$ cat config.mk
export PLATFORM = ihp-sg13g2
export DESIGN_NAME = hand_scorer
export DESIGN_NICKNAME = d
export VERILOG_FILES = /design/src/rtl/hand_scorer.sv
export SDC_FILE = /design/constraint.sdc
export NUM_CORES = 1
export LEC_CHECK = 0
export BUFFER_PORTS_ARGS = -buffer_cell sg13g2_buf_2
export CAP_MARGIN = 25
export CELL_PAD_IN_SITES_DETAIL_PLACEMENT = 0
export CELL_PAD_IN_SITES_GLOBAL_PLACEMENT = 1
export CORE_AREA = 20 20 147 150
export CTS_CLUSTER_DIAMETER = 60
export DETAILED_ROUTE_END_ITERATION = 10
export DIE_AREA = 0 0 167 170
export HOLD_SLACK_MARGIN = 0.02
export PLACE_DENSITY_LB_ADDON = 0.1
export RECOVER_POWER = 25
export SLEW_MARGIN = 15
export SYNTH_ARGS = -nofsm -noshare
export SYNTH_HDL_FRONTEND = slang
export SYNTH_SLANG_ARGS = --single-unit
$ cat constraint.sdc
create_clock -name clk -period 3.62 [get_ports clk]
set_input_delay 0.724 -clock clk [delete_from_list [all_inputs] [get_ports clk]]
set_output_delay 0.724 -clock clk [all_outputs]
set_load 0.005 [all_outputs]
$ cat src/rtl/hand_scorer.sv
// Blackjack hand scorer: accepts dealt cards over a valid/ready handshake, tracks
// player/dealer totals with soft-ace handling and produces the end-of-game win code.
module hand_scorer #(
    parameter int BUST_LIMIT = 21,
    parameter int DISP_MAX   = 30
) (
    input  logic       clk,
    input  logic       rst,
    input  logic       clear_hands,
    input  logic       card_valid,
    output logic       card_ready,
    input  logic [3:0] card_value,
    input  logic       card_to_dealer,
    input  logic       evaluate,
    output logic [4:0] playerHand,
    output logic [4:0] dealerHand,
    output logic       player_bust,
    output logic       dealer_bust,
    output logic [1:0] displayState,
    output logic       result_valid
);

    localparam logic [5:0] BUST6 = 6'(BUST_LIMIT);
    localparam logic [5:0] DISP6 = 6'(DISP_MAX);
    localparam logic [1:0] LOSE  = 2'b00;
    localparam logic [1:0] TIE   = 2'b01;
    localparam logic [1:0] WIN   = 2'b10;
    localparam logic [1:0] BJ    = 2'b11;

    typedef enum logic [2:0] {IDLE, ADD, ADJUST, EVAL, DONE} scorerState_e;

    scorerState_e state, nextState;

    logic [5:0] pTotal, dTotal;
    logic [2:0] pSoft, dSoft;
    logic [2:0] pCount, dCount;
    logic       pendEval;
    logic [3:0] cardVal;
    logic       cardDealer;

    logic [5:0] selTotal, addTotal;
    logic [2:0] selSoft, selCount, addSoft, addCount;
    logic       selBust, needAdjust;

    function automatic logic cardIsValid(input logic [3:0] v);
        return (v >= 4'd1) && (v <= 4'd13);
    endfunction

    function automatic logic [5:0] cardPoints(input logic [3:0] v);
        if (v == 4'd1)
            return 6'd11;
        else if (v >= 4'd2 && v <= 4'd10)
            return {2'b00, v};
        else if (v >= 4'd11 && v <= 4'd13)
            return 6'd10;
        else
            return 6'd0;
    endfunction

    function automatic logic [4:0] satHand(input logic [5:0] t);
        return (t > DISP6) ? DISP6[4:0] : t[4:0];
    endfunction

    function automatic logic [1:0] outcome(input logic [5:0] pt, input logic [5:0] dt,
                                           input logic [2:0] pc, input logic [2:0] dc);
        logic pBj, dBj;
        pBj = (pc == 3'd2) && (pt == BUST6);
        dBj = (dc == 3'd2) && (dt == BUST6);
        if (pt > BUST6)       return LOSE;
        else if (pBj && dBj)  return TIE;
        else if (pBj)         return BJ;
        else if (dt > BUST6)  return WIN;
        else if (pt > dt)     return WIN;
        else if (pt == dt)    return TIE;
        else                  return LOSE;
    endfunction

    // The latched card always targets one hand; ADD and ADJUST work on that selection.
    assign selTotal   = cardDealer ? dTotal : pTotal;
    assign selSoft    = cardDealer ? dSoft  : pSoft;
    assign selCount   = cardDealer ? dCount : pCount;
    assign selBust    = selTotal > BUST6;
    assign addTotal   = selTotal + cardPoints(cardVal);
    assign addSoft    = selSoft + {2'b00, (cardVal == 4'd1)};
    assign addCount   = (selCount == 3'd7) ? 3'd7 : selCount + 3'd1;
    assign needAdjust = selBust && (selSoft != 3'd0);

    always_ff @(posedge clk or negedge rst) begin
        if (!rst)
            state <= IDLE;
        else
            state <= nextState;
    end

    always_comb begin
        nextState  = state;
        card_ready = (state == IDLE);
        if (clear_hands) begin
            nextState = IDLE;
        end else begin
            unique case (state)
                IDLE: begin
                    if (card_valid)
                        nextState = ADD;
                    else if (evaluate || pendEval)
                        nextState = EVAL;
                end
                ADD:     nextState = ADJUST;
                ADJUST:  nextState = IDLE;
                EVAL:    nextState = DONE;
                DONE:    nextState = DONE;
                default: nextState = IDLE;
            endcase
        end
    end

    // Card payload register; only meaningful between a transfer and the end of ADJUST.
    always_ff @(posedge clk) begin
        if (state == IDLE && card_valid) begin
            cardVal    <= card_value;
            cardDealer <= card_to_dealer;
        end
    end

    always_ff @(posedge clk or negedge rst) begin
        if (!rst) begin
            pTotal       <= '0;
            dTotal       <= '0;
            pSoft        <= '0;
            dSoft        <= '0;
            pCount       <= '0;
            dCount       <= '0;
            pendEval     <= 1'b0;
            playerHand   <= '0;
            dealerHand   <= '0;
            player_bust  <= 1'b0;
            dealer_bust  <= 1'b0;
            displayState <= LOSE;
            result_valid <= 1'b0;
        end else if (clear_hands) begin
            pTotal       <= '0;
            dTotal       <= '0;
            pSoft        <= '0;
            dSoft        <= '0;
            pCount       <= '0;
            dCount       <= '0;
            pendEval     <= 1'b0;
            playerHand   <= '0;
            dealerHand   <= '0;
            player_bust  <= 1'b0;
            dealer_bust  <= 1'b0;
            displayState <= LOSE;
            result_valid <= 1'b0;
        end else begin
            // Outputs skip the post-ADD sample so an unadjusted soft total never shows.
            if (state != ADJUST) begin
                playerHand  <= satHand(pTotal);
                dealerHand  <= satHand(dTotal);
                player_bust <= pTotal > BUST6;
                dealer_bust <= dTotal > BUST6;
            end
            unique case (state)
                IDLE: begin
                    if (card_valid)
                        pendEval <= pendEval | evaluate;
                    else if (evaluate || pendEval)
                        pendEval <= 1'b0;
                end
                ADD: begin
                    if (evaluate)
                        pendEval <= 1'b1;
                    if (!selBust && cardIsValid(cardVal)) begin
                        if (cardDealer) begin
                            dTotal <= addTotal;
                            dSoft  <= addSoft;
                            dCount <= addCount;
                        end else begin
                            pTotal <= addTotal;
                            pSoft  <= addSoft;
                            pCount <= addCount;
                        end
                    end
                end
                ADJUST: begin
                    if (evaluate)
                        pendEval <= 1'b1;
                    if (needAdjust) begin
                        if (cardDealer) begin
                            dTotal <= selTotal - 6'd10;
                            dSoft  <= selSoft - 3'd1;
                        end else begin
                            pTotal <= selTotal - 6'd10;
                            pSoft  <= selSoft - 3'd1;
                        end
                    end
                end
                EVAL: begin
                    displayState <= outcome(pTotal, dTotal, pCount, dCount);
                    result_valid <= 1'b1;
                end
                default: ;
            endcase
        end
    end

endmodule
# Word-level counts from Yosys, hierarchy flattened
# Cells that the tools add are included.
[totals] ff_bits=48 input_bits=10 word_cells=149
[classes] n_addsub=5 magnitude_cmp=11 eq_ne=21 muxes=68 bitwise_logic=1 n_reduce_logical=27
[op_table] op="3-bit two-way mux" count=24
[op_table] op="6-bit two-way mux" count=12
[op_table] op="6-bit by 5-bit > comparator with 1-bit output (second input constant)" count=5
[op_table] op="5-bit two-way mux" count=6
[op_table] op="6-bit one-hot mux with 2 select lines" count=2
[op_table] op="3-bit inequality test (second input constant)" count=6
[op_table] op="2-bit two-way mux" count=7
[op_table] op="3-bit by 2-bit == test with 1-bit output (second input constant)" count=4
[op_table] op="6-bit by 5-bit == test with 1-bit output (second input constant)" count=2
[op_table] op="3-bit one-hot mux with 2 select lines" count=2
[op_table] op="1-bit two-way mux" count=11
[op_table] op="5-bit AND reduction" count=2
[op_table] op="2-bit nonzero test" count=5
[op_table] op="1-bit logical AND" count=9
[op_table] op="3-bit one-hot mux with 3 select lines" count=1
[op_table] op="3-bit AND reduction" count=3
[op_table] op="3-bit nonzero test" count=3
[op_table] op="4-bit less-or-equal comparator (second input constant)" count=2
[op_table] op="4-bit two-way mux" count=2
[op_table] op="6-bit adder" count=1
[op_table] op="3-bit == test (second input constant)" count=2
[op_table] op="6-bit == test" count=1
[op_table] op="6-bit > comparator" count=1
[op_table] op="6-bit by 4-bit subtractor with 6-bit output (second input constant)" count=1
[op_table] op="other kinds (18)" count=19

# Logic depth before layout (Yosys ltp)
# Gate-level depths: netlist (run 1).
[logic_depth] depth_word=10 ltp_mapped=9 depth_no_buf=7

# Least setup slack after synthesis (run 1)
# Ideal clock, no wire load.
[synth_timing] path_kind="in2reg" start="input port clear_hands" end="register pendEval" setup_time_ns=0.126 arrival_ns=1.273 t_required_ns=3.494 path_slack_ns=2.221 stages=4 n_path_buf=3 cell_sequence="buf_1 -> buf_1 -> buf_1 -> nor3_1"
[synth_via] elab_chain_len=2 word_cells_on_any_way=5 cone_classes="eq/ne (2); mux (1); reduce/logical (2)"
[synth_rtl] element="start: declaration" line="9" text="input logic clear_hands,"
[synth_rtl] element="4-bit by 3-bit inequality test with 1-bit output (no line) (tied with other cells)"
[synth_rtl] element="3-bit AND reduction (no line)"
[synth_rtl] element="end signal: assignment" line="165" text="pendEval <= pendEval | evaluate;"
[synth_rtl] element="end: declaration" line="37" text="logic pendEval;"
# Several ways; a longest one is shown, not always the timed one.
# A chain may end at the register's enable or synchronous reset.

# Worst setup path in the final report (run 1)
[layout_timing] start="register cardDealer" end="register pTotal[5]"
[layout_via] elab_chain_len=6 word_cells_on_any_way=20 cone_classes="add/sub (2); order compare (1); eq/ne (4); mux (8); reduce/logical (5)"
[layout_rtl] element="start: declaration" line="39" text="logic cardDealer;"
[layout_rtl] element="start signal: assignment" line="121" text="cardDealer <= card_to_dealer;"
[layout_rtl] element="6-bit two-way mux" line="79" text="assign selTotal = cardDealer ? dTotal : pTotal;"
[layout_rtl] element="6-bit by 4-bit subtractor with 6-bit output (tied with other cells)" line="192" text="pTotal <= selTotal - 6'd10;"
[layout_rtl] element="6-bit two-way mux (tied with other cells)" line="188" text="if (cardDealer) begin"
[layout_rtl] element="6-bit two-way mux (tied with other cells)" line="187" text="if (needAdjust) begin"
[layout_rtl] element="6-bit one-hot mux with 2 select lines or 3-bit inequality test (tied branches)"
[layout_rtl] element="6-bit two-way mux or 5-bit AND reduction (tied branches)"
[layout_rtl] element="end signal: assignment" line="178" text="pTotal <= addTotal;"
[layout_rtl] element="end signal: assignment" line="192"
[layout_rtl] element="end: declaration" line="34" text="logic [5:0] pTotal, dTotal;"
# Several ways; a longest one is shown, not always the timed one. The select of a mux whose other input is x is not followed.

==> parameters.txt, run 1 <==
Parameter                              Value

Drt
  Post-route antenna net violation count    0
  Number of iterations in the first detailed-routing pass    4
  Routed len/inst    between 20 and 30 µm
  Iter 0 DRT Violations    93
  Final routed DRC violation total    0
  Routed length on Metal2    5850 µm
  Via total after detailed routing    between 2000 and 3000
  Metal3 Wirelength    between 5000 and 6000 µm
  Total wirelength of the detailed-routed design    around 12000 µm
  Via count normalized by instance count    6.414
  Routed wl Metal4    ~90 µm

GRT
  Wire length of the first global-routing pass    ~19000 µm
  Total routing usage reported by global routing    ~5.7%
  Initial antenna violation count    0
  GRT Residual Overflow    0
  Largest net degree at the start of global routing    9
  Vias in the first global route    2918

Run status
  Result of the run    finished clean

Critical path
  Worst reg2reg startpoint    cardDealer
  Launch point of the worst path    cardDealer
  Most common cell on crit path    sg13g2_buf_1
  Startpoint type of the worst setup path    flop
  Setup Crit Path Kind    reg -> reg
  Crit-path slowest cell    sg13g2_a221oi_1
  Cell count of the worst reg-to-reg path    9
  Slowest Stage Delay on Critical Path    around 0.27 ns
  Cell-by-cell listing of the critical path    buf_1, buf_1, buf_1, mux2_1, nand2_1, a21oi_1, a221oi_1, or3_1, a21oi_1
  Endpoint of the worst register-to-register path    pTotal[5]
  Cell type group with the largest total delay on the critical path    buffers and inverters
  Count of buffer and inverter cells on the critical path    3
  Maximum fanout along the worst path    8
  Number of stages on the worst setup path    9
  Data required, critical path    roughly 3.7 ns
  Worst setup path endpoint    pTotal[5]
  Worst reg-to-reg setup slack    around 1.8 ns
  Arrival time reported for the critical path endpoint    around 1.9 ns
  Endpoint kind of the worst setup timing path    flop

Placed design
  Post-detail-place hpwl    approximately 9000 µm
  Worst-case setup slack after placement    about 1.9 ns
  Count of buffers inserted at the top-level ports    25
  Weighted congestion reported at the end of routability-driven placement    between 0.4 and 0.5

Floorplanning
  TAP cells    0
  Full die area    around 0.028 mm²
  Die outline width    between 150 and 200 µm
  Core Area    between 0.015 and 0.02 mm²
  Boundary Pins    26
  Number of standard-cell rows in the floorplan    33
  Starting utilization of the core area    around a third
  Die Span Y    ~170 µm

STA
  Fmax achieved    approximately 0.55 GHz
  Final hold violations    0
  Count of final max-slew check failures    0
  Setup slack after layout    approximately 1.8 ns
  Final clock period utilization by the worst path    49.91%
  Fin Hold WS    around 0.30 ns
  Max-slew headroom at the worst pin    around 88%
  Clock Skew    0.008050 ns
  Total Neg Setup Slack    0 ns
  Final min period    roughly 1.8 ns
  Final setup violation count    0
  RSZ-0062 raised after global routing    no
  Number of max-fanout violations in the final report    0
  Pin slew with the least headroom to its limit    0.3069 ns

Final layout
  Synthesis-to-layout area growth    7.521%
  Register Area    0.002351 mm²
  Number of nets in the layout    430
  Filler instances    around 1000
  Layout Utilization    between 30% and 40%
  Area used by multi-input combinational logic    approximately 0.0029 mm²
  Share of layout cells above drive strength 1    under 10%
  Antenna diode instance count    0

Clocking
  Max H-tree Level    3
  Clock slew at the register clock pins of the worst setup and hold paths    roughly 0.05 ns
  Post-CTS Resized    0
  Source-to-sink clock delay at the later pin of the worst-skew pair    0.23 ns
  Cts-stage hold buffer count    0
  Buffer type at the clock tree root    sg13g2_buf_4
  Clock tree from TritonCTS    built
  Post-CTS setup-driven buffer insertion count    0
  Sink Count    48
  Longest Clk Path Bufs    2
  CTS Buf Count    9

Power and ir drop
  Overall power of the completed layout    roughly 1.8 mW
  Maximum resistive drop on vdd    2.571 mV
  Static leakage    633.7 nW
  Power per Cell Area    296.7 mW/mm²

Hold path
  Hold_sp    dealerHand[0]
  Hold WC Path Type    reg -> reg

Flow run
  Number of maximum-capacitance constraint violations    0

Logic synthesis
  Post-synth design cell area    approximately 0.0055 mm²
  Yosys Warn Count    1
  Syn Inst Count    roughly 370
  Leading register cell type out of synthesis    sg13g2_dfrbpq_1
  Post-synthesis sequential area ratio    42.38%
  Yosys cell types    31
  Post-Syn Area per Cell    14.96 µm²
  Number of synthesized register bits    48
==> per-layer routing <==
layer / global-route usage, % / vias up / share of wire [%]
Metal4: 0 / 0 / 0.78
Metal1: - / 1414 / -
Metal5: 0 / - / 0
Metal3: 9.954 / 24 / 48
Metal2: 13.45 / 1243 / 51
==> worst reg2reg max path: stages, from the launching register on <==
cell and delay, ns:
sg13g2_dfrbpq_1 0.22, sg13g2_buf_1 0.18, sg13g2_buf_1 0.20, sg13g2_buf_1 0.23, sg13g2_mux2_1 0.24, sg13g2_nand2_1 0.07, sg13g2_a21oi_1 0.05, sg13g2_a221oi_1 0.27
sg13g2_or3_1 0.16, sg13g2_a21oi_1 0.06
==> logic make-up (layout without fill, tap and decap cells) <==
| group | after synthesis | after routing | synth area share [%] |
|---|---|---|---|
| xor gates and xnor gates | 11 | 11 | 2.878 |
| AOI/OAI and AO/OA | 64 | 64 | 11.44 |
| DFF | 48 | 48 | 42.38 |
| muxes | 33 | 33 | 10.79 |
| other | 1 | 5 | 0.1308 |
| and+or+nand+nor | 173 | 173 | 26.98 |
| buffers and inverters | 41 | 84 | 5.396 |
==> cells in the final DEF, fill, tap and decap left out, types with 4 or more instances in the layout <==
| cell type | Yosys | layout |
|---|---|---|
| sg13g2_mux2_1 | 33 | 33 |
| sg13g2_nor3_1 | 29 | 29 |
| sg13g2_tiehi | 1 | 5 |
| sg13g2_nor2b_1 | 10 | 10 |
| sg13g2_nand2_1 | 23 | 23 |
| sg13g2_nor2_1 | 51 | 51 |
| sg13g2_buf_2 | 5 | 24 |
| sg13g2_xnor2_1 | 6 | 6 |
| sg13g2_a21o_1 | 6 | 6 |
| sg13g2_o21ai_1 | 19 | 19 |
| sg13g2_xor2_1 | 5 | 5 |
| sg13g2_a21oi_1 | 31 | 31 |
| sg13g2_dfrbpq_1 | 48 | 48 |
| sg13g2_buf_1 | 17 | 34 |
| sg13g2_nor4_1 | 5 | 5 |
| sg13g2_and2_1 | 4 | 4 |
| sg13g2_a221oi_1 | 5 | 5 |
| sg13g2_nand2b_1 | 7 | 7 |
| sg13g2_buf_4 | 1 | 9 |
| sg13g2_nand3_1 | 21 | 21 |
| sg13g2_inv_1 | 17 | 17 |
| sg13g2_nand4_1 | 10 | 10 |
==> report_power, final <==
part | total, mW | switching [mW] | internal [mW]
Combinational | 0.593 | 0.325 | 0.268
Clock | 0.208 | 0.116 | 0.0916
Sequential | 0.969 | 0.0850 | 0.884
Total | 1.77 | 0.526 | 1.24
==> how the worst min path moves through the flow <==
stage | end | slack (ns) | cells past startpoint
finish | dealerHand[0] | 0.30 | 2
global placement | dealerHand[0] | 0.29 | 2
CTS | dealerHand[0] | 0.30 | 2
detailed placement | dealerHand[0] | 0.29 | 2
global route | result_valid | 0.33 | 2
floorplan | pendEval | 0.28 | 2
==> registers in the layout, indices dropped and copies added, names as in the netlist <==
name,count
result_valid,1
pCount,3
cardVal,4
dCount,3
pSoft,3
dealerHand,5
dSoft,3
state,3
dTotal,6
cardDealer,1
player_bust,1
pendEval,1
dealer_bust,1
pTotal,6
playerHand,5
displayState,2
==> final cells by class <==
class                      count  area share (%)
multi-input combinational    281           48.45
inverter                      17           1.551
sequential                    48           39.42
tie                            5          0.6083
timing repair buffer          58           7.786
clock buffer                   9           2.190
==> stage by stage <==
stage	cell area (µm²)	cells
final	5966	418
after global routing	5966	418
after CTS	5968	418
after detailed placement	5837	409
after global placement	5837	409
after floorplan	5577	375
==> synthesized netlist by cell type (3+ instances only) <==
library cell,number,area share (%)
sg13g2_a21o_1,6,1.4
sg13g2_a21oi_1,31,5.1
sg13g2_a221oi_1,5,1.3
sg13g2_a22oi_1,3,0.59
sg13g2_and2_1,4,0.65
sg13g2_buf_1,17,2.2
sg13g2_buf_2,5,0.82
sg13g2_dfrbpq_1,48,42
sg13g2_inv_1,17,1.7
sg13g2_mux2_1,33,11
sg13g2_nand2_1,23,3.0
sg13g2_nand2b_1,7,1.1
sg13g2_nand3_1,21,3.4
sg13g2_nand3b_1,3,0.69
sg13g2_nand4_1,10,2.0
sg13g2_nor2_1,51,6.7
sg13g2_nor2b_1,10,1.6
sg13g2_nor3_1,29,4.7
sg13g2_nor4_1,5,0.98
sg13g2_o21ai_1,19,3.1
sg13g2_or2_1,3,0.49
sg13g2_or3_1,3,0.69
sg13g2_xnor2_1,6,1.6
sg13g2_xor2_1,5,1.3
Note: power is estimated with default switching activity, not from simulation.
==> run 2: changes to the inputs <==
clock period = 1.55 ns   (was 3.62 ns; I/O delays follow)
==> run 2 against run 1 <==
Wire length grew 1.5%. Cell count up 5.5%. Global-route usage decreased by 0.062 points. Via count is 3.1% higher. Die area is the same. Clock power rose by 140%. Highest routed layer unchanged.
==> parameters.txt, run 2 (synthesis gave the netlist of run 1 again) <==
Parameter                              Value

GRT
  Vias in the first global route    2928
  Total routing usage reported by global routing    ~5.7%
  Largest net degree at the start of global routing    9
  Wire length of the first global-routing pass    18470 µm
  Initial antenna violation count    0
  GRT Residual Overflow    0

Drt
  Final routed DRC violation total    0
  Total wirelength of the detailed-routed design    roughly 12000 µm
  Via count normalized by instance count    about 6.3
  Routed length on Metal2    approximately 5900 µm
  Routed len/inst    ~26 µm
  Post-route antenna net violation count    0
  Number of iterations in the first detailed-routing pass    4
  Metal3 Wirelength    approximately 5500 µm
  Iter 0 DRT Violations    around 120
  Routed wl Metal4    about 250 µm
  Via total after detailed routing    2764
  Top layer reached by signal wires    Metal4

Hold path
  Worst hold stages    2
  Hold WC Path Type    in -> reg
  Worst min-delay path endpoint    cardVal[1]
  Hold_sp    card_value[1]

Critical path
  Worst reg2reg startpoint    cardDealer
  Worst reg-to-reg setup slack    roughly 0.031 ns
  Startpoint type of the worst setup path    flop
  Maximum fanout along the worst path    8
  Arrival time reported for the critical path endpoint    around 1.6 ns
  Endpoint of the worst register-to-register path    pSoft[0]
  Setup Crit Path Kind    reg -> reg
  Endpoint kind of the worst setup timing path    flop
  Data required, critical path    1.67 ns
  Cell count of the worst reg-to-reg path    9

STA
  Fmax achieved    ~0.66 GHz
  Final setup violation count    0
  Final min period    1.519 ns
  Pin slew with the least headroom to its limit    between 0.2 and 0.3 ns
  Clock Skew    around 0.0066 ns
  Max-slew headroom at the worst pin    around nine tenths
  Final clock period utilization by the worst path    97.98%
  Count of final max-slew check failures    0
  Final hold violations    0
  Number of max-fanout violations in the final report    0

Floorplanning
  Die Span Y    170 µm
  Starting utilization of the core area    about a third
  Core Area    between 0.015 and 0.02 mm²
  TAP cells    0
  Boundary Pins    26
  Die outline width    167 µm
  Full die area    between 0.02 and 0.03 mm²
  Number of standard-cell rows in the floorplan    33

Clocking
  Clock tree from TritonCTS    built
  Sink Count    48
  Max H-tree Level    3
  CTS Buf Count    9
  Source-to-sink clock delay at the later pin of the worst-skew pair    about 0.24 ns
  Longest Clk Path Bufs    2
  Post-CTS setup-driven buffer insertion count    0
  Buffer type at the clock tree root    sg13g2_buf_4
  Clock slew at the register clock pins of the worst setup and hold paths    ~0.05 ns

Placed design
  Count of buffers inserted at the top-level ports    25
  Post-detail-place hpwl    ~9100 µm
  Post-detailed-placement cell area    0.006026 mm²
  Weighted congestion reported at the end of routability-driven placement    about 0.48
  Cell Count Post-Placement    between 400 and 500

Final layout
  Layout Utilization    approximately two fifths
  Leading cell types in the layout, fill and taps excluded    52 x sg13g2_buf_1, 51 x sg13g2_nor2_1, 47 x sg13g2_dfrbpq_1
  Number of nets in the layout    around 450
  Share of layout cells above drive strength 1    10.43%
  Commonest non-fill, non-tap cell in the layout    sg13g2_buf_1
  Post-route cell area    a little over 0.006 mm²
  Registers with the most flip-flops    dTotal: 6 flops, pTotal: 6 flops
  Antenna diode instance count    0
  Synthesis-to-layout area growth    11.15%
  Final standard cell count with taps included and fillers excluded    441

Power and ir drop
  Power per Cell Area    ~700 mW/mm²
  Static leakage    around 620 nW
  Maximum resistive drop on vdd    7.581 mV

Run status
  Result of the run    finished clean

Flow run
  Number of maximum-capacitance constraint violations    0
## run 2: cell types whose count changed in the layout (fill, tap and decap cells not counted), sizes merged
cell	previous run	this run
buf	67	90
## run 2: layer usage
layer	up-vias	track usage, %
Metal5	-	0
Metal4	0	0.06441
Metal3	42	9.688
Metal2	1257	13.45
Metal1	1465	-
## run 2: final cells by class
| type | count | area, µm² |
|---|---|---|
| multi-input combinational | 281 | 2903 |
| clock buffer | 9 | 130.6 |
| inverter | 17 | 92.53 |
| fill | 1026 | 9640 |
| sequential | 48 | 2353 |
| tie | 5 | 36.29 |
| timing repair buffer | 81 | 651.4 |
## run 2: power breakdown
part / internal, mW / switching (mW)
sequential: 2.06 / 0.178
combinational: 0.684 / 0.805
clock: 0.214 / 0.283
total: 2.96 / 1.27
## run 2: worst max-delay path by stage
stage,cells past startpoint,endpoint,startpoint,slack (ns)
floorplan,9,pTotal[5],cardDealer,0.20
global placement,9,pSoft[0],cardDealer,0.09
detailed placement,9,dTotal[0],cardDealer,0.03
CTS,9,dSoft[2],cardDealer,0.007
global route,8,pTotal[1],pTotal[0],-0.01
finish,9,pSoft[0],cardDealer,0.03
## run 2: stage by stage
stage | power, mW | setup slack [ns] | hold WS [ns] | setup TNS, ns
4_1_cts | 4.240 | 0.007177 | 0.2458 | 0
6_report | 4.229 | 0.03125 | 0.2591 | 0
2_1_floorplan | 3.289 | 0.1970 | 0.2803 | 0
5_1_grt | 4.494 | -0.01347 | 0.2339 | -0.03403
3_3_place_gp | 3.746 | 0.08697 | 0.2838 | 0
3_5_place_dp | 3.734 | 0.02513 | 0.2877 | 0
## run 2: repair_timing
action                     CTS  global route
setup endpoints to repair    0            17
gates resized for setup      0             8
hold buffers                 0             0
## run 2: critical path, stage by stage, from the launching register on
cell	delay, ns
sg13g2_dfrbpq_2	0.21
sg13g2_buf_4	0.12
sg13g2_buf_1	0.13
sg13g2_nor2b_2	0.14
sg13g2_o21ai_1	0.07
sg13g2_and2_1	0.09
sg13g2_a21o_1	0.17
sg13g2_and2_2	0.13
sg13g2_nor2_2	0.15
sg13g2_mux2_1	0.19
